--- src/rtl/fifo_serial_tx_if.sv ---
// FIFO-side pop handshake plus the serial line and status outputs of the drain stage.
interface fifo_serial_tx_if #(
  parameter int WIDTH = 8
);
  logic             enable;
  logic             fifo_empty;
  logic             fifo_rd;
  logic [WIDTH-1:0] fifo_data;
  logic             tx;
  logic             busy;
  logic             frame_done;

  modport master (
    output enable, fifo_empty, fifo_data,
    input  fifo_rd, tx, busy, frame_done
  );

  modport slave (
    input  enable, fifo_empty, fifo_data,
    output fifo_rd, tx, busy, frame_done
  );
endinterface

--- src/rtl/fifo_serial_tx.sv ---
// Pops one FIFO word and shifts it out as a UART frame (start, LSB-first data, optional parity, stop).
// Three idle-high cycles (IDLE, READ, LATCH) separate frames; enable/fifo_empty are only sampled in IDLE.
module fifo_serial_tx #(
  parameter int WIDTH        = 8,
  parameter int CLKS_PER_BIT = 16,
  parameter int STOP_BITS    = 1,
  parameter int PARITY_EN    = 0,
  parameter int PARITY_ODD   = 0
) (
  input logic          clk,
  input logic          reset,
  fifo_serial_tx_if.slave bus
);

  localparam int BW = (CLKS_PER_BIT > 1) ? $clog2(CLKS_PER_BIT) : 1;
  localparam int IW = $clog2(WIDTH + 1);

  localparam logic [BW-1:0] BAUD_LAST = BW'(CLKS_PER_BIT - 1);
  localparam logic [IW-1:0] DATA_LAST = IW'(WIDTH - 1);
  localparam logic [IW-1:0] STOP_LAST = IW'(STOP_BITS - 1);
  localparam logic          ODD_BIT   = (PARITY_ODD != 0);

  localparam logic [2:0] IDLE   = 3'd0;
  localparam logic [2:0] READ   = 3'd1;
  localparam logic [2:0] LATCH  = 3'd2;
  localparam logic [2:0] START  = 3'd3;
  localparam logic [2:0] DATA   = 3'd4;
  localparam logic [2:0] PARITY = 3'd5;
  localparam logic [2:0] STOP   = 3'd6;

  logic [2:0]       state;
  logic [BW-1:0]    baud;
  logic [IW-1:0]    bit_idx;
  logic [WIDTH-1:0] shreg;
  logic             par_acc;
  logic             tx_q;
  logic             rd_q;
  logic             busy_q;
  logic             done_q;

  logic baud_last;
  assign baud_last = (baud == BAUD_LAST);

  always_ff @(posedge clk) begin
    if (reset) begin
      state   <= IDLE;
      baud    <= '0;
      bit_idx <= '0;
      shreg   <= '0;
      par_acc <= 1'b0;
      tx_q    <= 1'b1;
      rd_q    <= 1'b0;
      busy_q  <= 1'b0;
      done_q  <= 1'b0;
    end else begin
      rd_q   <= 1'b0;
      done_q <= 1'b0;
      case (state)
        IDLE: begin
          baud    <= '0;
          bit_idx <= '0;
          if (bus.enable && !bus.fifo_empty) begin
            state  <= READ;
            rd_q   <= 1'b1;
            busy_q <= 1'b1;
          end
        end
        READ: begin
          state <= LATCH;
        end
        LATCH: begin
          // FIFO read data is valid in the cycle following the pop
          shreg   <= bus.fifo_data;
          par_acc <= 1'b0;
          baud    <= '0;
          tx_q    <= 1'b0;
          state   <= START;
        end
        START: begin
          if (baud_last) begin
            baud    <= '0;
            bit_idx <= '0;
            tx_q    <= shreg[0];
            par_acc <= par_acc ^ shreg[0];
            shreg   <= {1'b0, shreg[WIDTH-1:1]};
            state   <= DATA;
          end else begin
            baud <= baud + BW'(1);
          end
        end
        DATA: begin
          if (baud_last) begin
            baud <= '0;
            if (bit_idx == DATA_LAST) begin
              bit_idx <= '0;
              if (PARITY_EN != 0) begin
                tx_q  <= par_acc ^ ODD_BIT;
                state <= PARITY;
              end else begin
                tx_q  <= 1'b1;
                state <= STOP;
              end
            end else begin
              bit_idx <= bit_idx + IW'(1);
              tx_q    <= shreg[0];
              par_acc <= par_acc ^ shreg[0];
              shreg   <= {1'b0, shreg[WIDTH-1:1]};
            end
          end else begin
            baud <= baud + BW'(1);
          end
        end
        PARITY: begin
          if (baud_last) begin
            baud  <= '0;
            tx_q  <= 1'b1;
            state <= STOP;
          end else begin
            baud <= baud + BW'(1);
          end
        end
        STOP: begin
          if (baud_last) begin
            baud <= '0;
            // bit_idx is reused to count stop bits
            if (bit_idx == STOP_LAST) begin
              bit_idx <= '0;
              state   <= IDLE;
              busy_q  <= 1'b0;
              done_q  <= 1'b1;
            end else begin
              bit_idx <= bit_idx + IW'(1);
            end
          end else begin
            baud <= baud + BW'(1);
          end
        end
        default: begin
          state   <= IDLE;
          baud    <= '0;
          bit_idx <= '0;
          tx_q    <= 1'b1;
          busy_q  <= 1'b0;
        end
      endcase
    end
  end

  assign bus.tx         = tx_q;
  assign bus.fifo_rd    = rd_q;
  assign bus.busy       = busy_q;
  assign bus.frame_done = done_q;

endmodule

--- src/flat_wrapper.sv ---
// flat-port wrapper written by rule: the top's interface ports become plain ports
module fifo_serial_tx_flat 
#(
  parameter int WIDTH        = 8,
  parameter int CLKS_PER_BIT = 16,
  parameter int STOP_BITS    = 1,
  parameter int PARITY_EN    = 0,
  parameter int PARITY_ODD   = 0
)
  (clk, reset, bus_enable, bus_fifo_empty, bus_fifo_data, bus_fifo_rd, bus_tx, bus_busy, bus_frame_done);
  fifo_serial_tx_if #(.WIDTH(WIDTH)) bus_i ();
  input logic clk;
  input logic reset;
  input wire logic [$bits(bus_i.enable)-1:0] bus_enable;
  input wire logic [$bits(bus_i.fifo_empty)-1:0] bus_fifo_empty;
  input wire logic [$bits(bus_i.fifo_data)-1:0] bus_fifo_data;
  output wire logic [$bits(bus_i.fifo_rd)-1:0] bus_fifo_rd;
  output wire logic [$bits(bus_i.tx)-1:0] bus_tx;
  output wire logic [$bits(bus_i.busy)-1:0] bus_busy;
  output wire logic [$bits(bus_i.frame_done)-1:0] bus_frame_done;
  assign bus_i.enable = bus_enable;
  assign bus_i.fifo_empty = bus_fifo_empty;
  assign bus_i.fifo_data = bus_fifo_data;
  assign bus_fifo_rd = bus_i.fifo_rd;
  assign bus_tx = bus_i.tx;
  assign bus_busy = bus_i.busy;
  assign bus_frame_done = bus_i.frame_done;
  fifo_serial_tx #(.WIDTH(WIDTH), .CLKS_PER_BIT(CLKS_PER_BIT), .STOP_BITS(STOP_BITS), .PARITY_EN(PARITY_EN), .PARITY_ODD(PARITY_ODD)) u_core (.clk(clk), .reset(reset), .bus(bus_i));
endmodule
--- config.mk ---
export PLATFORM = ihp-sg13g2
export DESIGN_NAME = fifo_serial_tx_flat
export DESIGN_NICKNAME = d
export VERILOG_FILES = /design/src/rtl/fifo_serial_tx_if.sv /design/src/rtl/fifo_serial_tx.sv /design/src/flat_wrapper.sv
export SDC_FILE = /design/constraint.sdc
export NUM_CORES = 1
export LEC_CHECK = 0
export ABC_AREA = 1
export BUFFER_PORTS_ARGS = -buffer_cell sg13g2_buf_2
export CAP_MARGIN = 30
export CORE_MARGIN = 25
export CORE_UTILIZATION = 45
export CTS_CLUSTER_DIAMETER = 40
export DETAILED_ROUTE_END_ITERATION = 10
export PLACE_DENSITY = 0.64
export REMOVE_ABC_BUFFERS = 1
export SETUP_SLACK_MARGIN = 0.5
export SLEW_MARGIN = 20
export SYNTH_ARGS = -nofsm -noshare
export SYNTH_HDL_FRONTEND = slang
export SYNTH_SLANG_ARGS = --single-unit
--- constraint.sdc ---
create_clock -name clk -period 1.5 [get_ports clk]
set_input_delay 0.225 -clock clk [delete_from_list [all_inputs] [get_ports clk]]
set_output_delay 0.225 -clock clk [all_outputs]
set_load 0.01 [all_outputs]
--- ihp-sg13g2_excerpts/config.mk ---
# Some lines of ihp-sg13g2/config.mk
# The design's config.mk overrides what is set with ?=.
export DONT_USE_CELLS += \
sg13g2_lgcp_1 \
sg13g2_sighold \
sg13g2_slgcp_1 \
sg13g2_dfrbp_2
export MIN_ROUTING_LAYER    ?= Metal2
export MAX_ROUTING_LAYER    ?= Metal5
--- ihp-sg13g2_excerpts/tech.lef ---
# Some lines of ihp-sg13g2/lef/sg13g2_tech.lef
LAYER Metal1
  TYPE ROUTING ;
  DIRECTION HORIZONTAL ;
  PITCH 0.42 ;
  WIDTH 0.16 ;
END Metal1
LAYER Metal2
  TYPE ROUTING ;
  DIRECTION VERTICAL ;
  PITCH 0.48 ;
  WIDTH 0.20 ;
END Metal2
LAYER Metal3
  TYPE ROUTING ;
  DIRECTION HORIZONTAL ;
  PITCH 0.42 ;
  WIDTH 0.20 ;
END Metal3
LAYER Metal4
  TYPE ROUTING ;
  DIRECTION VERTICAL ;
  PITCH 0.48 ;
  WIDTH 0.20 ;
END Metal4
LAYER Metal5
  TYPE ROUTING ;
  DIRECTION HORIZONTAL ;
  PITCH 0.42 ;
  WIDTH 0.20 ;
END Metal5
# Some lines of ihp-sg13g2/lef/sg13g2_stdcell.lef
SITE CoreSite
  CLASS CORE ;
  SIZE 0.48 BY 3.78 ;
END CoreSite
--- ihp-sg13g2_excerpts/setRC.tcl ---
# Some lines of ihp-sg13g2/setRC.tcl
# kohm/um and pF/um, for estimates until the routed wires are extracted.
set_layer_rc -layer Metal2 -resistance 2.53519E-03 -capacitance 1.69121E-04
set_layer_rc -layer Metal3 -resistance 1.54329E-03 -capacitance 1.82832E-04
set_layer_rc -layer Metal4 -resistance 6.31424E-04 -capacitance 1.66454E-04
set_layer_rc -layer Metal5 -resistance 6.84051E-04 -capacitance 8.57431E-05
set_wire_rc -signal -resistance 2.07259E-03 -capacitance 1.73072E-04
set_wire_rc -clock -resistance 2.48603E-03 -capacitance 1.44812E-04
--- ihp-sg13g2_excerpts/cells.lib ---
/* Excerpt of the cell library that the flow read, with its values unchanged. Cells: for some kinds
   of gate, the type with the most total area after synthesis of the first run. Some cells of the
   worst setup path after layout of the first run are included. Some of that path's arcs have their
   delay table, in full. Everything else is left out. */
/* ihp-sg13g2/lib/sg13g2_stdcell_typ_1p20V_25C.lib */
library (sg13g2_stdcell_typ_1p20V_25C) {
  delay_model : table_lookup;
  capacitive_load_unit (1,pf);
  leakage_power_unit : "1pW";
  time_unit : "1ns";
  voltage_unit : "1V";
  nom_temperature : 25;
  nom_voltage : 1.2;
  operating_conditions (sg13g2_stdcell_typ_1p20V_25C) {
    process : 1;
    temperature : 25;
    voltage : 1.2;
  }
  lu_table_template (TIMING_DELAY_7x7ds1) {
    variable_1 : input_net_transition;
    variable_2 : total_output_net_capacitance;
  }
  cell (sg13g2_a21oi_1) {
    area : 9.072;
    cell_leakage_power : 114.477;
    pin (Y) {
      direction : "output";
      function : "!((A1*A2)+B1)";
    }
    pin (A1) {
      direction : "input";
      capacitance : 0.00301392;
    }
    pin (A2) {
      direction : "input";
      capacitance : 0.00304949;
    }
    pin (B1) {
      direction : "input";
      capacitance : 0.00287829;
    }
  }
  cell (sg13g2_buf_8) {
    area : 23.5872;
    pin (X) {
      direction : "output";
      function : "A";
      timing () {
        related_pin : "A";
        timing_sense : positive_unate;
        timing_type : combinational;
        cell_rise (TIMING_DELAY_7x7ds1) {
          index_1 ("0.0186, 0.0966, 0.174, 0.3294, 0.6408, 1.263, 2.5074");
          index_2 ("0.001, 0.1872, 0.312, 0.5184, 0.864, 1.44, 2.4");
          values ( \
            "0.0558704, 0.128711, 0.172578, 0.244419, 0.365035, 0.565099, 0.898737", \
            "0.0936785, 0.167695, 0.211413, 0.283443, 0.403843, 0.604508, 0.938082", \
            "0.118276, 0.194256, 0.23788, 0.309986, 0.430223, 0.630608, 0.964049", \
            "0.153844, 0.234287, 0.277558, 0.348997, 0.468887, 0.668695, 1.00243", \
            "0.202884, 0.292883, 0.335451, 0.406911, 0.526009, 0.725633, 1.05896", \
            "0.269509, 0.377137, 0.419155, 0.489546, 0.608051, 0.806617, 1.13888", \
            "0.359444, 0.487487, 0.536873, 0.606497, 0.725066, 0.923544, 1.25452" \
          );
        }
      }
    }
    pin (A) {
      direction : "input";
      capacitance : 0.00856578;
    }
  }
  cell (sg13g2_dfrbpq_1) {
    area : 48.9888;
    cell_leakage_power : 510.516;
    pin (Q) {
      direction : "output";
      function : "IQ";
    }
    pin (CLK) {
      direction : "input";
      capacitance : 0.00276968;
    }
    pin (D) {
      direction : "input";
      capacitance : 0.00141962;
    }
    pin (RESET_B) {
      direction : "input";
      capacitance : 0.00508666;
    }
    ff (IQ,IQN) {
      clear : "RESET_B'";
      clocked_on : "CLK";
      next_state : "D";
    }
  }
  cell (sg13g2_inv_1) {
    area : 5.4432;
    cell_leakage_power : 63.0032;
    pin (Y) {
      direction : "output";
      function : "!(A)";
    }
    pin (A) {
      direction : "input";
      capacitance : 0.00286745;
    }
  }
  cell (sg13g2_inv_2) {
    area : 7.2576;
    pin (Y) {
      direction : "output";
      function : "!(A)";
      timing () {
        related_pin : "A";
        timing_sense : negative_unate;
        timing_type : combinational;
        cell_fall (TIMING_DELAY_7x7ds1) {
          index_1 ("0.0186, 0.0966, 0.174, 0.3294, 0.6408, 1.263, 2.5074");
          index_2 ("0.001, 0.0468, 0.078, 0.1296, 0.216, 0.36, 0.6");
          values ( \
            "0.0173028, 0.0716669, 0.106156, 0.163123, 0.258475, 0.417396, 0.68226", \
            "0.0342181, 0.117249, 0.15504, 0.213225, 0.308645, 0.46743, 0.732307", \
            "0.0429622, 0.15119, 0.195612, 0.259395, 0.357625, 0.516723, 0.781222", \
            "0.0539328, 0.201876, 0.259013, 0.336465, 0.4471, 0.613105, 0.878538", \
            "0.0687964, 0.27678, 0.354385, 0.456963, 0.594909, 0.787725, 1.07158", \
            "0.0883517, 0.380479, 0.491683, 0.632519, 0.819937, 1.06572, 1.40555", \
            "0.113438, 0.515765, 0.676644, 0.88139, 1.14059, 1.48104, 1.92428" \
          );
        }
      }
    }
    pin (A) {
      direction : "input";
      capacitance : 0.00567488;
    }
  }
  cell (sg13g2_nand2_1) {
    area : 7.2576;
    cell_leakage_power : 81.2456;
    pin (Y) {
      direction : "output";
      function : "!(A*B)";
    }
    pin (A) {
      direction : "input";
      capacitance : 0.00288593;
    }
    pin (B) {
      direction : "input";
      capacitance : 0.00297812;
    }
  }
  cell (sg13g2_nor2_1) {
    area : 7.2576;
    cell_leakage_power : 82.9235;
    pin (Y) {
      direction : "output";
      function : "!(A+B)";
    }
    pin (A) {
      direction : "input";
      capacitance : 0.00304068;
    }
    pin (B) {
      direction : "input";
      capacitance : 0.00291906;
    }
  }
  cell (sg13g2_nor2_2) {
    area : 10.8864;
    pin (Y) {
      direction : "output";
      function : "!(A+B)";
      timing () {
        related_pin : "B";
        timing_sense : negative_unate;
        timing_type : combinational;
        cell_fall (TIMING_DELAY_7x7ds1) {
          index_1 ("0.0186, 0.0966, 0.174, 0.3294, 0.6408, 1.263, 2.5074");
          index_2 ("0.001, 0.0234, 0.039, 0.0648, 0.108, 0.18, 0.3");
          values ( \
            "0.0197571, 0.0476104, 0.0650549, 0.0937577, 0.141823, 0.221673, 0.354802", \
            "0.0386333, 0.0870498, 0.10944, 0.141944, 0.191559, 0.271936, 0.405015", \
            "0.0485818, 0.112864, 0.141504, 0.180362, 0.23623, 0.320312, 0.454285", \
            "0.060578, 0.150354, 0.188545, 0.239802, 0.308881, 0.40617, 0.549165", \
            "0.0757694, 0.202549, 0.257308, 0.327136, 0.420615, 0.5438, 0.714947", \
            "0.0931214, 0.270547, 0.349765, 0.451501, 0.580804, 0.751288, 0.973879", \
            "0.108972, 0.352664, 0.46555, 0.612956, 0.803258, 1.04346, 1.35258" \
          );
        }
      }
    }
    pin (A) {
      direction : "input";
      capacitance : 0.00580332;
    }
    pin (B) {
      direction : "input";
      capacitance : 0.00560432;
    }
  }
}
Cells and area after synthesis of the first run, for the excerpt's cell types
Cells by type: dfrbpq_1 (number 23, area 1126.7 µm²); nand2_1 (number 32, area 232.2 µm²); nor2_1 (number 24, area 174.2 µm²); a21oi_1 (number 18, area 163.3 µm²); inv_1 (number 15, area 81.6 µm²); buf_8 (number 1, area 23.6 µm²); nor2_2 (number 2, area 21.8 µm²); inv_2 (number 2, area 14.5 µm²); types not in the excerpt (16) (number 63, area 647.7 µm²); total (number 180, area 2485.7 µm²).

Worst setup path after layout of the first run, arc by arc
Extracted parasitics: loads include the wires, and delays are computed at the effective capacitance, not at the whole load.

Kind: reg-to-reg. Launch clock arrival: 0.1957 ns.

Arcs: dfrbpq_2 (arc CLK -> Q, transitions rise -> rise, wire delay to the input 0.0000 ns, slew at the input 0.0489 ns, output load 0.0224 pF, arc delay 0.2155 ns); buf_8 (arc A -> X, transitions rise -> rise, wire delay to the input 0.0001 ns, slew at the input 0.0573 ns, output load 0.0142 pF, arc delay 0.0798 ns); buf_8 (arc A -> X, transitions rise -> rise, wire delay to the input 0.0002 ns, slew at the input 0.0223 ns, output load 0.0199 pF, arc delay 0.0650 ns); nand2_2 (arc B -> Y, transitions rise -> fall, wire delay to the input 0.0002 ns, slew at the input 0.0232 ns, output load 0.0111 pF, arc delay 0.0571 ns); nor2_2 (arc B -> Y, transitions fall -> rise, wire delay to the input 0.0002 ns, slew at the input 0.0471 ns, output load 0.0154 pF, arc delay 0.0854 ns); inv_2 (arc A -> Y, transitions rise -> fall, wire delay to the input 0.0002 ns, slew at the input 0.0824 ns, output load 0.0162 pF, arc delay 0.0568 ns); nand3_1 (arc C -> Y, transitions fall -> rise, wire delay to the input 0.0001 ns, slew at the input 0.0407 ns, output load 0.0107 pF, arc delay 0.0694 ns); buf_1 (arc A -> X, transitions rise -> rise, wire delay to the input 0.0001 ns, slew at the input 0.0655 ns, output load 0.0052 pF, arc delay 0.0820 ns); buf_2 (arc A -> X, transitions rise -> rise, wire delay to the input 0.0001 ns, slew at the input 0.0320 ns, output load 0.0221 pF, arc delay 0.0946 ns); nor2_2 (arc B -> Y, transitions rise -> fall, wire delay to the input 0.0006 ns, slew at the input 0.0549 ns, output load 0.0145 pF, arc delay 0.0510 ns); nor4_2 (arc D -> Y, transitions fall -> rise, wire delay to the input 0.0001 ns, slew at the input 0.0520 ns, output load 0.0036 pF, arc delay 0.0884 ns).

Arrival: 1.1425 ns. Required time: 1.5519 ns. Slack: 0.4094 ns.

==> flow_summary.toml, run 1 <==
[floorplanning]
initial_core_util = 0.471
num_rows = 19
chipWidth_um = 124
die_h_um = 124
taps = 0
dieArea_um2 = 15500
ios = 16
coreArea_um2 = 5270

[worst_setup_path]
reg2reg_to = "u_core.baud[1]"
rr_startpoint = "u_core.state[2]"
worst-r2r-setup-slack_ps = 410
path_class = "reg2reg"
endpoint_kind = "register"
arrival_ps = 1140
worstPathMaxFanout = 4
cp.required_ps = 1550
crit_path_start_kind = "register"
rr_worst_depth = 10

[routing]
vias = 1339
routedWlPerCell_um = 19.7
routed_wl_mm = 5.05
metal4WireLength_um = 175
drt_pass1_iterations = 4
drtAntennaViolNets = 0
drcViolationCount = 0
wl_metal2_mm = 2.92
wl_metal3_mm = 1.95
vias_per_cell = 5.23
drt-initial-drc-count = 108

[logic_synthesis]
yosysWarnings = 1
synth.avg_cell_area_um2 = 13.8
synthCells = 180
ys_seq_area_frac = 0.453
synth_seq_cells = 23
synthDistinctLibCells = 24
syn_area_um2 = 2490

[global_route]
grt_overflow = 0
grt_pass1_vias = 1329
grt_max_degree = 9
grt_use_total = 0.0445
grt_pass1_wl_mm = 7.82
antenna_found_initial = 0

[finish]
mostFrequentLayoutCells = "buf_1 (29), nand2_1 (25), tiehi (23)"
mostFrequentLayoutCell = "buf_1"
n_fill_cell = 287
diodes = 0
syn2layout_area_growth_pct = 35.3
drive_gt1_frac = 0.340
fin_nets = 269

[place]
portBuffers = 15
place_congestion = 0.472
dp_hpwl_mm = 3.28

[cts]
htree_levels = 2
cts_root_buf = "buf_4"
path_clk_slew_ps = 50
cts_sinks = 23
worstSkewPairLatency_ps = 200
cts_tree = "built"
cts_made_buffers = 5
clockBufferDepth = 2

[power_and_ir_drop]
power.density_nw_per_um2 = 735
leakagePower_uw = 0.137
total_power_uw = 2470
peakVddDrop_mv = 6.11

[min_path]
min_from = "bus_fifo_data[7]"
hold_end = "u_core.shreg[7]"
whs_path_depth = 3
min_path_type = "in2reg"

[run_status]
outcome = "completed"

[timing]
drv_fanout = 0
period_share = 0.727
relSlewSlack = 0.922
fin_crit_ps = 1090
timing.hold.ws_ps = 224
finalClockSkew_ps = 9.70
rsz0062_at_grt = "true"
slew_viol_final = 0
fmax_mhz = 917
final-hold-violation-count = 0
final.setup.tns_ps = 0
worst_pin_slew_ps = 197
setup_viol = 0

[job]
maxCapViolCount = 0
-- through the flow --
step            util  instance area [um2]  setup WS (ps)  std cells
3_3_place_gp   0.525                 2770            248        218
2_1_floorplan      -                 2600            372        198
5_1_grt        0.638                 3360            318        256
3_5_place_dp   0.525                 2770            194        218
4_1_cts        0.600                 3160            455        245
6_report       0.638                 3360            409        256
-- worst max-delay path, stage by stage, from the launching register on --
cell and delay [ps]:
dfrbpq_2 220, buf_8 80, buf_8 70, nand2_2 60
nor2_2 90, inv_2 60, nand3_1 70, buf_1 80
buf_2 90, nor2_2 50, nor4_2 90
-- worst max-delay path by stage --
stage	startpoint	endpoint	cells past startpoint
5_1_grt	u_core.state[2]	u_core.baud[1]	10
3_5_place_dp	u_core.state[2]	u_core.shreg[3]	9
6_report	u_core.state[2]	u_core.baud[1]	10
2_1_floorplan	u_core.state[2]	u_core.state[1]	9
4_1_cts	u_core.state[2]	u_core.state[1]	9
3_3_place_gp	u_core.state[2]	u_core.shreg[1]	9
-- cell families (layout without fill, tap and decap cells) --
kind of cell / count (synthesis) / after routing / share of synthesized area
AO/OA/AOI/OAI: 32 / 32 / 0.128
buffers and inverters: 24 / 78 / 0.0708
flip-flops: 23 / 23 / 0.453
other: 1 / 23 / 0.00292
AND/OR/NAND/NOR: 100 / 100 / 0.345
-- final cells by class --
type,instances,area [um2],share of cell area
Multi-Input combinational cell,132,1310,0.389
Clock inverter,1,5.44,0.00162
Clock buffer,5,72.6,0.0216
Tie cell,23,167,0.0496
Sequential cell,23,1140,0.338
Timing Repair Buffer,52,528,0.157
Inverter,20,145,0.0431
-- what timing repair did --
| item | CTS | global route |
|---|---|---|
| hold buffers | 0 | 0 |
| setup endpoints to repair | 21 | 21 |
| pin swaps | 6 | 14 |
| setup buffers | 21 | 11 |
| resized for setup | 31 | 22 |
-- power by group --
| group | switching, uW | internal [uW] | total [uW] |
|---|---|---|---|
| Clock | 138 | 125 | 263 |
| Combinational | 586 | 522 | 1110 |
| Sequential | 71.3 | 1030 | 1100 |
-- state kept, by name, summed over array words and instances (netlist names) --
signal	cells
u_core.baud	4
u_core.bus.fifo_rd	1
u_core.bus.busy	1
u_core.bus.tx	1
u_core.bus.frame_done	1
u_core.state	3
u_core.shreg	8
u_core.bit_idx	4
-- synthesized netlist by cell type (all sizes together) --
library cell | n | area share
nor4 | 2 | 0.0088
nand4 | 1 | 0.0044
dfrbpq | 23 | 0.45
nor2 | 26 | 0.079
buf | 4 | 0.019
nand2 | 37 | 0.12
nand2b | 7 | 0.036
nand3 | 6 | 0.022
inv | 20 | 0.052
o21ai | 9 | 0.033
nor3 | 10 | 0.039
nor2b | 10 | 0.036
and2 | 1 | 0.0036
tiehi | 1 | 0.0029
a21oi | 23 | 0.095
-- per-layer routing --
layer   up-vias  global-route usage  share of wire
Metal1      729                   -              -
Metal2      582               0.115           0.58
Metal3       28              0.0686           0.39
Metal4        0                   0          0.035
Metal5        -                   0              0
Power figures use the tool's default switching activity.
==> inputs of run 2 (changes only) <==
--- a/config.mk
+++ b/config.mk
@@ -12,7 +12,7 @@
 export CORE_UTILIZATION = 45
 export CTS_CLUSTER_DIAMETER = 40
 export DETAILED_ROUTE_END_ITERATION = 10
-export PLACE_DENSITY = 0.64
+export PLACE_DENSITY = 0.66
 export REMOVE_ABC_BUFFERS = 1
 export SETUP_SLACK_MARGIN = 0.5
 export SLEW_MARGIN = 20
==> constraint.sdc (replaced) <==
create_clock -name clk -period 0.9 [get_ports clk]
set_input_delay 0.135 -clock clk [delete_from_list [all_inputs] [get_ports clk]]
set_output_delay 0.135 -clock clk [all_outputs]
set_load 0.01 [all_outputs]
==> flow_summary.toml, run 2 (same netlist as run 1, synthesis figures left out) <==
[finish]
regMostFlops = "u_core.shreg"
mostFrequentLayoutCell = "buf_1"
stdcell_area_um2 = 3610
largest_reg_flops = 8
n_fill_cell = 274
drive_gt1_frac = 0.308
mostFrequentLayoutCells = "buf_1 (65), buf_2 (26), tiehi (23)"
fin_nets = 312
diodes = 0
reg.largest.list = "u_core.shreg x8, u_core.baud x4, u_core.bit_idx x4"
syn2layout_area_growth_pct = 45.1

[floorplanning]
die_h_um = 124
coreArea_um2 = 5270
chipWidth_um = 124
dieArea_um2 = 15500
taps = 0
initial_core_util = 0.471
ios = 16
num_rows = 19

[timing]
final-hold-violation-count = 0
period_share = 1.19
worst_slack_ps = -167
relSlewSlack = 0.931
setup_viol = 21
worst_pin_slew_ps = 173
rsz0062_at_grt = "true"
fin_crit_ps = 1070
slew_viol_final = 0
drv_fanout = 0
finalClockSkew_ps = 6.55
fmax_mhz = 937
final.setup.tns_ps = -2740

[cts]
worstSkewPairLatency_ps = 190
cts_sinks = 23
cts_tree = "built"
cts_root_buf = "buf_4"
cts_made_buffers = 5
path_clk_slew_ps = 50
ctsHoldBuffers = 0
htree_levels = 2
clockBufferDepth = 2

[worst_setup_path]
endpoint_kind = "register"
arrival_ps = 1140
cp.required_ps = 970
worstPathMaxFanout = 5
reg2reg_to = "u_core.state[1]"
rr_worst_depth = 10
crit_path_top_delay_cell = "dfrbpq_2"
worst-r2r-setup-slack_ps = -170
critical_path_buf_inv_count = 2
crit_top_cell = "nand2_2"
max_stage_delay_ps = 210
crit_path_start_kind = "register"
rr_startpoint = "u_core.state[2]"
cpLargestDelayFamily = "simple AND/OR/NAND/NOR gates"
path_class = "reg2reg"
cp_cell_sequence = "inv_4 > nand2_2 > nor2_2 > nor2_2 > buf_8 > nand3_1 > nand2_2 > nand2_2 > nand2_1 > nor2b_1"

[run_status]
outcome = "finished with violations"
violations = "setup timing"

[power_and_ir_drop]
leakagePower_uw = 0.124
power.density_nw_per_um2 = 1170
peakVddDrop_mv = 15.8

[routing]
routed_wl_mm = 5.24
routedWlPerCell_um = 17.5
drcViolationCount = 0
drtAntennaViolNets = 0
vias_per_cell = 4.95
vias = 1479
drt_pass1_iterations = 4
drt-initial-drc-count = 63

[min_path]
hold_end = "u_core.shreg[7]"
whs_path_depth = 3
min_from = "bus_fifo_data[7]"
min_path_type = "in2reg"

[global_route]
grt_max_degree = 9
grt_overflow = 0
grt_pass1_vias = 1470
grt_use_total = 0.0473
grt_pass1_wl_mm = 8.47
antenna_found_initial = 0

[job]
maxCapViolCount = 0

[place]
portBuffers = 15
dp_hpwl_mm = 3.76
post-place-ws_ps = -220
placed_cell_area_um2 = 3160
place_congestion = 0.461
run 2: worst max-delay path by stage:
stage	to	start	slack, ps	depth (start not counted)
after floorplan	u_core.state[1]	u_core.state[2]	-230	9
after global placement	u_core.bit_idx[2]	u_core.state[2]	-160	10
after detailed placement	u_core.baud[1]	u_core.state[2]	-220	8
after CTS	u_core.state[2]	u_core.state[2]	-150	10
after global routing	u_core.state[0]	u_core.state[2]	-250	10
final	u_core.state[1]	u_core.state[2]	-170	10
run 2: cell type report:
class                           instances  area, um2  area share
Multi-Input combinational cell        132       1290       0.357
Clock buffer                            5       72.6      0.0201
Tie cell                               23        167      0.0463
Timing Repair Buffer                   95        793       0.220
Clock inverter                          1       5.44     0.00151
Sequential cell                        23       1140       0.315
Inverter                               20        145      0.0402
run 2: per-stage QoR:
step                instances  power, uW  hold slack, ps  utilization
floorplan                 198       2740             185            -
CTS                       290       4060             112        0.658
detailed placement        268       3340             296        0.600
global route              299       4510             124        0.684
global placement          268       3300             288        0.600
finish                    299       4230             119        0.684
run 2: repair_timing:
item                                    4_1_cts  5_1_grt
endpoints found under the setup margin       27       27
pin swaps                                    12       18
setup buffers                                16        9
resized for setup                            28       18
run 2: where the power goes:
part           internal (uW)  total (uW)  switching [uW]
clock                    208         435             226
combinational            966        1970            1010
sequential              1720        1830             109
run 2: layer usage:
metal	vias to the layer above	global-route usage	routed length (um)
Metal1	812	-	-
Metal2	628	0.123	2990
Metal3	39	0.0714	2040
Metal4	0	0.000894	208
Metal5	-	0	0
run 2: tightest hold or removal path: cells and delay by family:
| kind | cells | cell delay, ps |
|---|---|---|
| AO/OA/AOI/OAI | 1 | 50 |
| AND/OR/NAND/NOR | 1 | 40 |
| buffers and inverters | 1 | 60 |
==> inputs of run 3 (changes only) <==
--- a/config.mk
+++ b/config.mk
@@ -8,7 +8,6 @@
 export ABC_AREA = 1
 export BUFFER_PORTS_ARGS = -buffer_cell sg13g2_buf_2
 export CAP_MARGIN = 30
-export CORE_MARGIN = 25
 export CORE_UTILIZATION = 45
 export CTS_CLUSTER_DIAMETER = 40
 export DETAILED_ROUTE_END_ITERATION = 10
==> flow_summary.toml, run 3 (same netlist as run 1, synthesis figures left out) <==
[timing]
worst_pin_slew_ps = 170
fmax_mhz = 903
drv_fanout = 0
period_share = 1.23
final-hold-violation-count = 0
timing.hold.ws_ps = 132
final.setup.tns_ps = -3120
setup_viol = 21
worst_slack_ps = -207
slew_viol_final = 0
rsz0062_at_grt = "true"
finalClockSkew_ps = 6.98
fin_crit_ps = 1110
relSlewSlack = 0.932

[cts]
cts_sinks = 23
clockBufferDepth = 2
cts_made_buffers = 5
htree_levels = 2
worstSkewPairLatency_ps = 190
cts_root_buf = "buf_4"
cts_tree = "built"
path_clk_slew_ps = 50

[global_route]
grt_use_total = 0.0639
grt_max_degree = 9
antenna_found_initial = 0
grt_pass1_wl_mm = 8.71
grt_pass1_vias = 1529
grt_overflow = 0

[finish]
stdcell_count = 294
largest_reg_flops = 8
reg.largest.list = "u_core.shreg x8, u_core.baud x4, u_core.bit_idx x4"
diodes = 0
regMostFlops = "u_core.shreg"
multi_input_area_um2 = 1320
n_fill_cell = 287
stdcell_area_um2 = 3590
fin_nets = 307
drive_gt1_frac = 0.313
regArea_um2 = 1130
mostFrequentLayoutCells = "buf_1 (62), buf_2 (25), nand2_1 (23), tiehi (23), dfrbpq_1 (20)"
syn2layout_area_growth_pct = 44.3
mostFrequentLayoutCell = "buf_1"

[routing]
drt_pass1_iterations = 4
vias = 1531
drcViolationCount = 0
drt-initial-drc-count = 111
routed_wl_mm = 5.48
vias_per_cell = 5.21
drtAntennaViolNets = 0
routedWlPerCell_um = 18.6

[run_status]
violations = "setup timing"
outcome = "finished with violations"

[job]
maxCapViolCount = 0

[worst_setup_path]
crit_path_start_kind = "register"
endpoint_kind = "register"
cp.required_ps = 990
cpLargestDelayFamily = "simple AND/OR/NAND/NOR gates"
path_class = "reg2reg"
cp_cell_sequence = "inv_4 > nand2_2 > nor2_2 > nor2_2 > buf_1 > nand3_1 > nand2_2 > buf_1 > nand3_1 > nand2_1 > nor2b_1"
worstPathMaxFanout = 5
arrival_ps = 1190
crit_path_top_delay_cell = "dfrbpq_2"
max_stage_delay_ps = 220
critical_path_buf_inv_count = 3

[floorplanning]
taps = 0
dieArea_um2 = 12000
die_h_um = 109
num_rows = 19
chipWidth_um = 109
initial_core_util = 0.468
ios = 16
coreArea_um2 = 5310

[place]
portBuffers = 15
placed_cell_area_um2 = 3170
dp.cells = 268
place_congestion = 0.473
dp_hpwl_mm = 3.77

[power_and_ir_drop]
peakVddDrop_mv = 12.2
total_power_uw = 4230
power.density_nw_per_um2 = 1180
leakagePower_uw = 0.124

[min_path]
min_path_type = "in2reg"
run 3: area by class of cell:
| type | count | area share |
|---|---|---|
| flip-flops and latches | 23 | 0.316 |
| multi-input cells | 132 | 0.367 |
| clock buffers | 5 | 0.0202 |
| repair buffers | 90 | 0.208 |
| inverters | 20 | 0.0405 |
| tie cells | 23 | 0.0465 |
| clock inverters | 1 | 0.00152 |
run 3: routing by layer:
metal,vias up,track usage,wire length (um)
Metal3,57,0.0787,1880
Metal5,-,0,0
Metal2,666,0.189,3310
Metal1,808,-,-
Metal4,0,0.00363,286
run 3: worst register-to-register path, delay by kind of cell, from the launching register on:
| kind | cells | stage delay [ps] |
|---|---|---|
| buffers and inverters | 3 | 250 |
| DFF | 1 | 220 |
| and+or+nand+nor | 8 | 540 |
run 3: path summary, 6_finish.rpt:
check                        start         endpoint  slack [ps]  cells after the start
setup / recovery   u_core.state[2]  u_core.state[2]        -210                     11
hold / removal    bus_fifo_data[7]  u_core.shreg[7]         130                      3
setup reg to reg   u_core.state[2]  u_core.state[2]        -210                     11
hold reg to reg    u_core.shreg[7]  u_core.shreg[7]         310                      2
run 3: power breakdown:
part           switching (uW)  internal, uW
logic                    1060           922
clock network             228           208
registers                 102          1710
run 3: timing repair:
action                                  4_1_cts  5_1_grt
cloned                                        0        0
pin swaps                                    13       17
resized for setup                            32       16
hold buffers                                  0        0
endpoints found under the setup margin       27       27
setup buffers                                13        7
run 3: per-stage QoR:
stage	setup WS, ps	utilization
2_1_floorplan	-228	-
3_3_place_gp	-163	0.597
3_5_place_dp	-180	0.597
4_1_cts	-129	0.651
5_1_grt	-295	0.676
6_report	-207	0.676
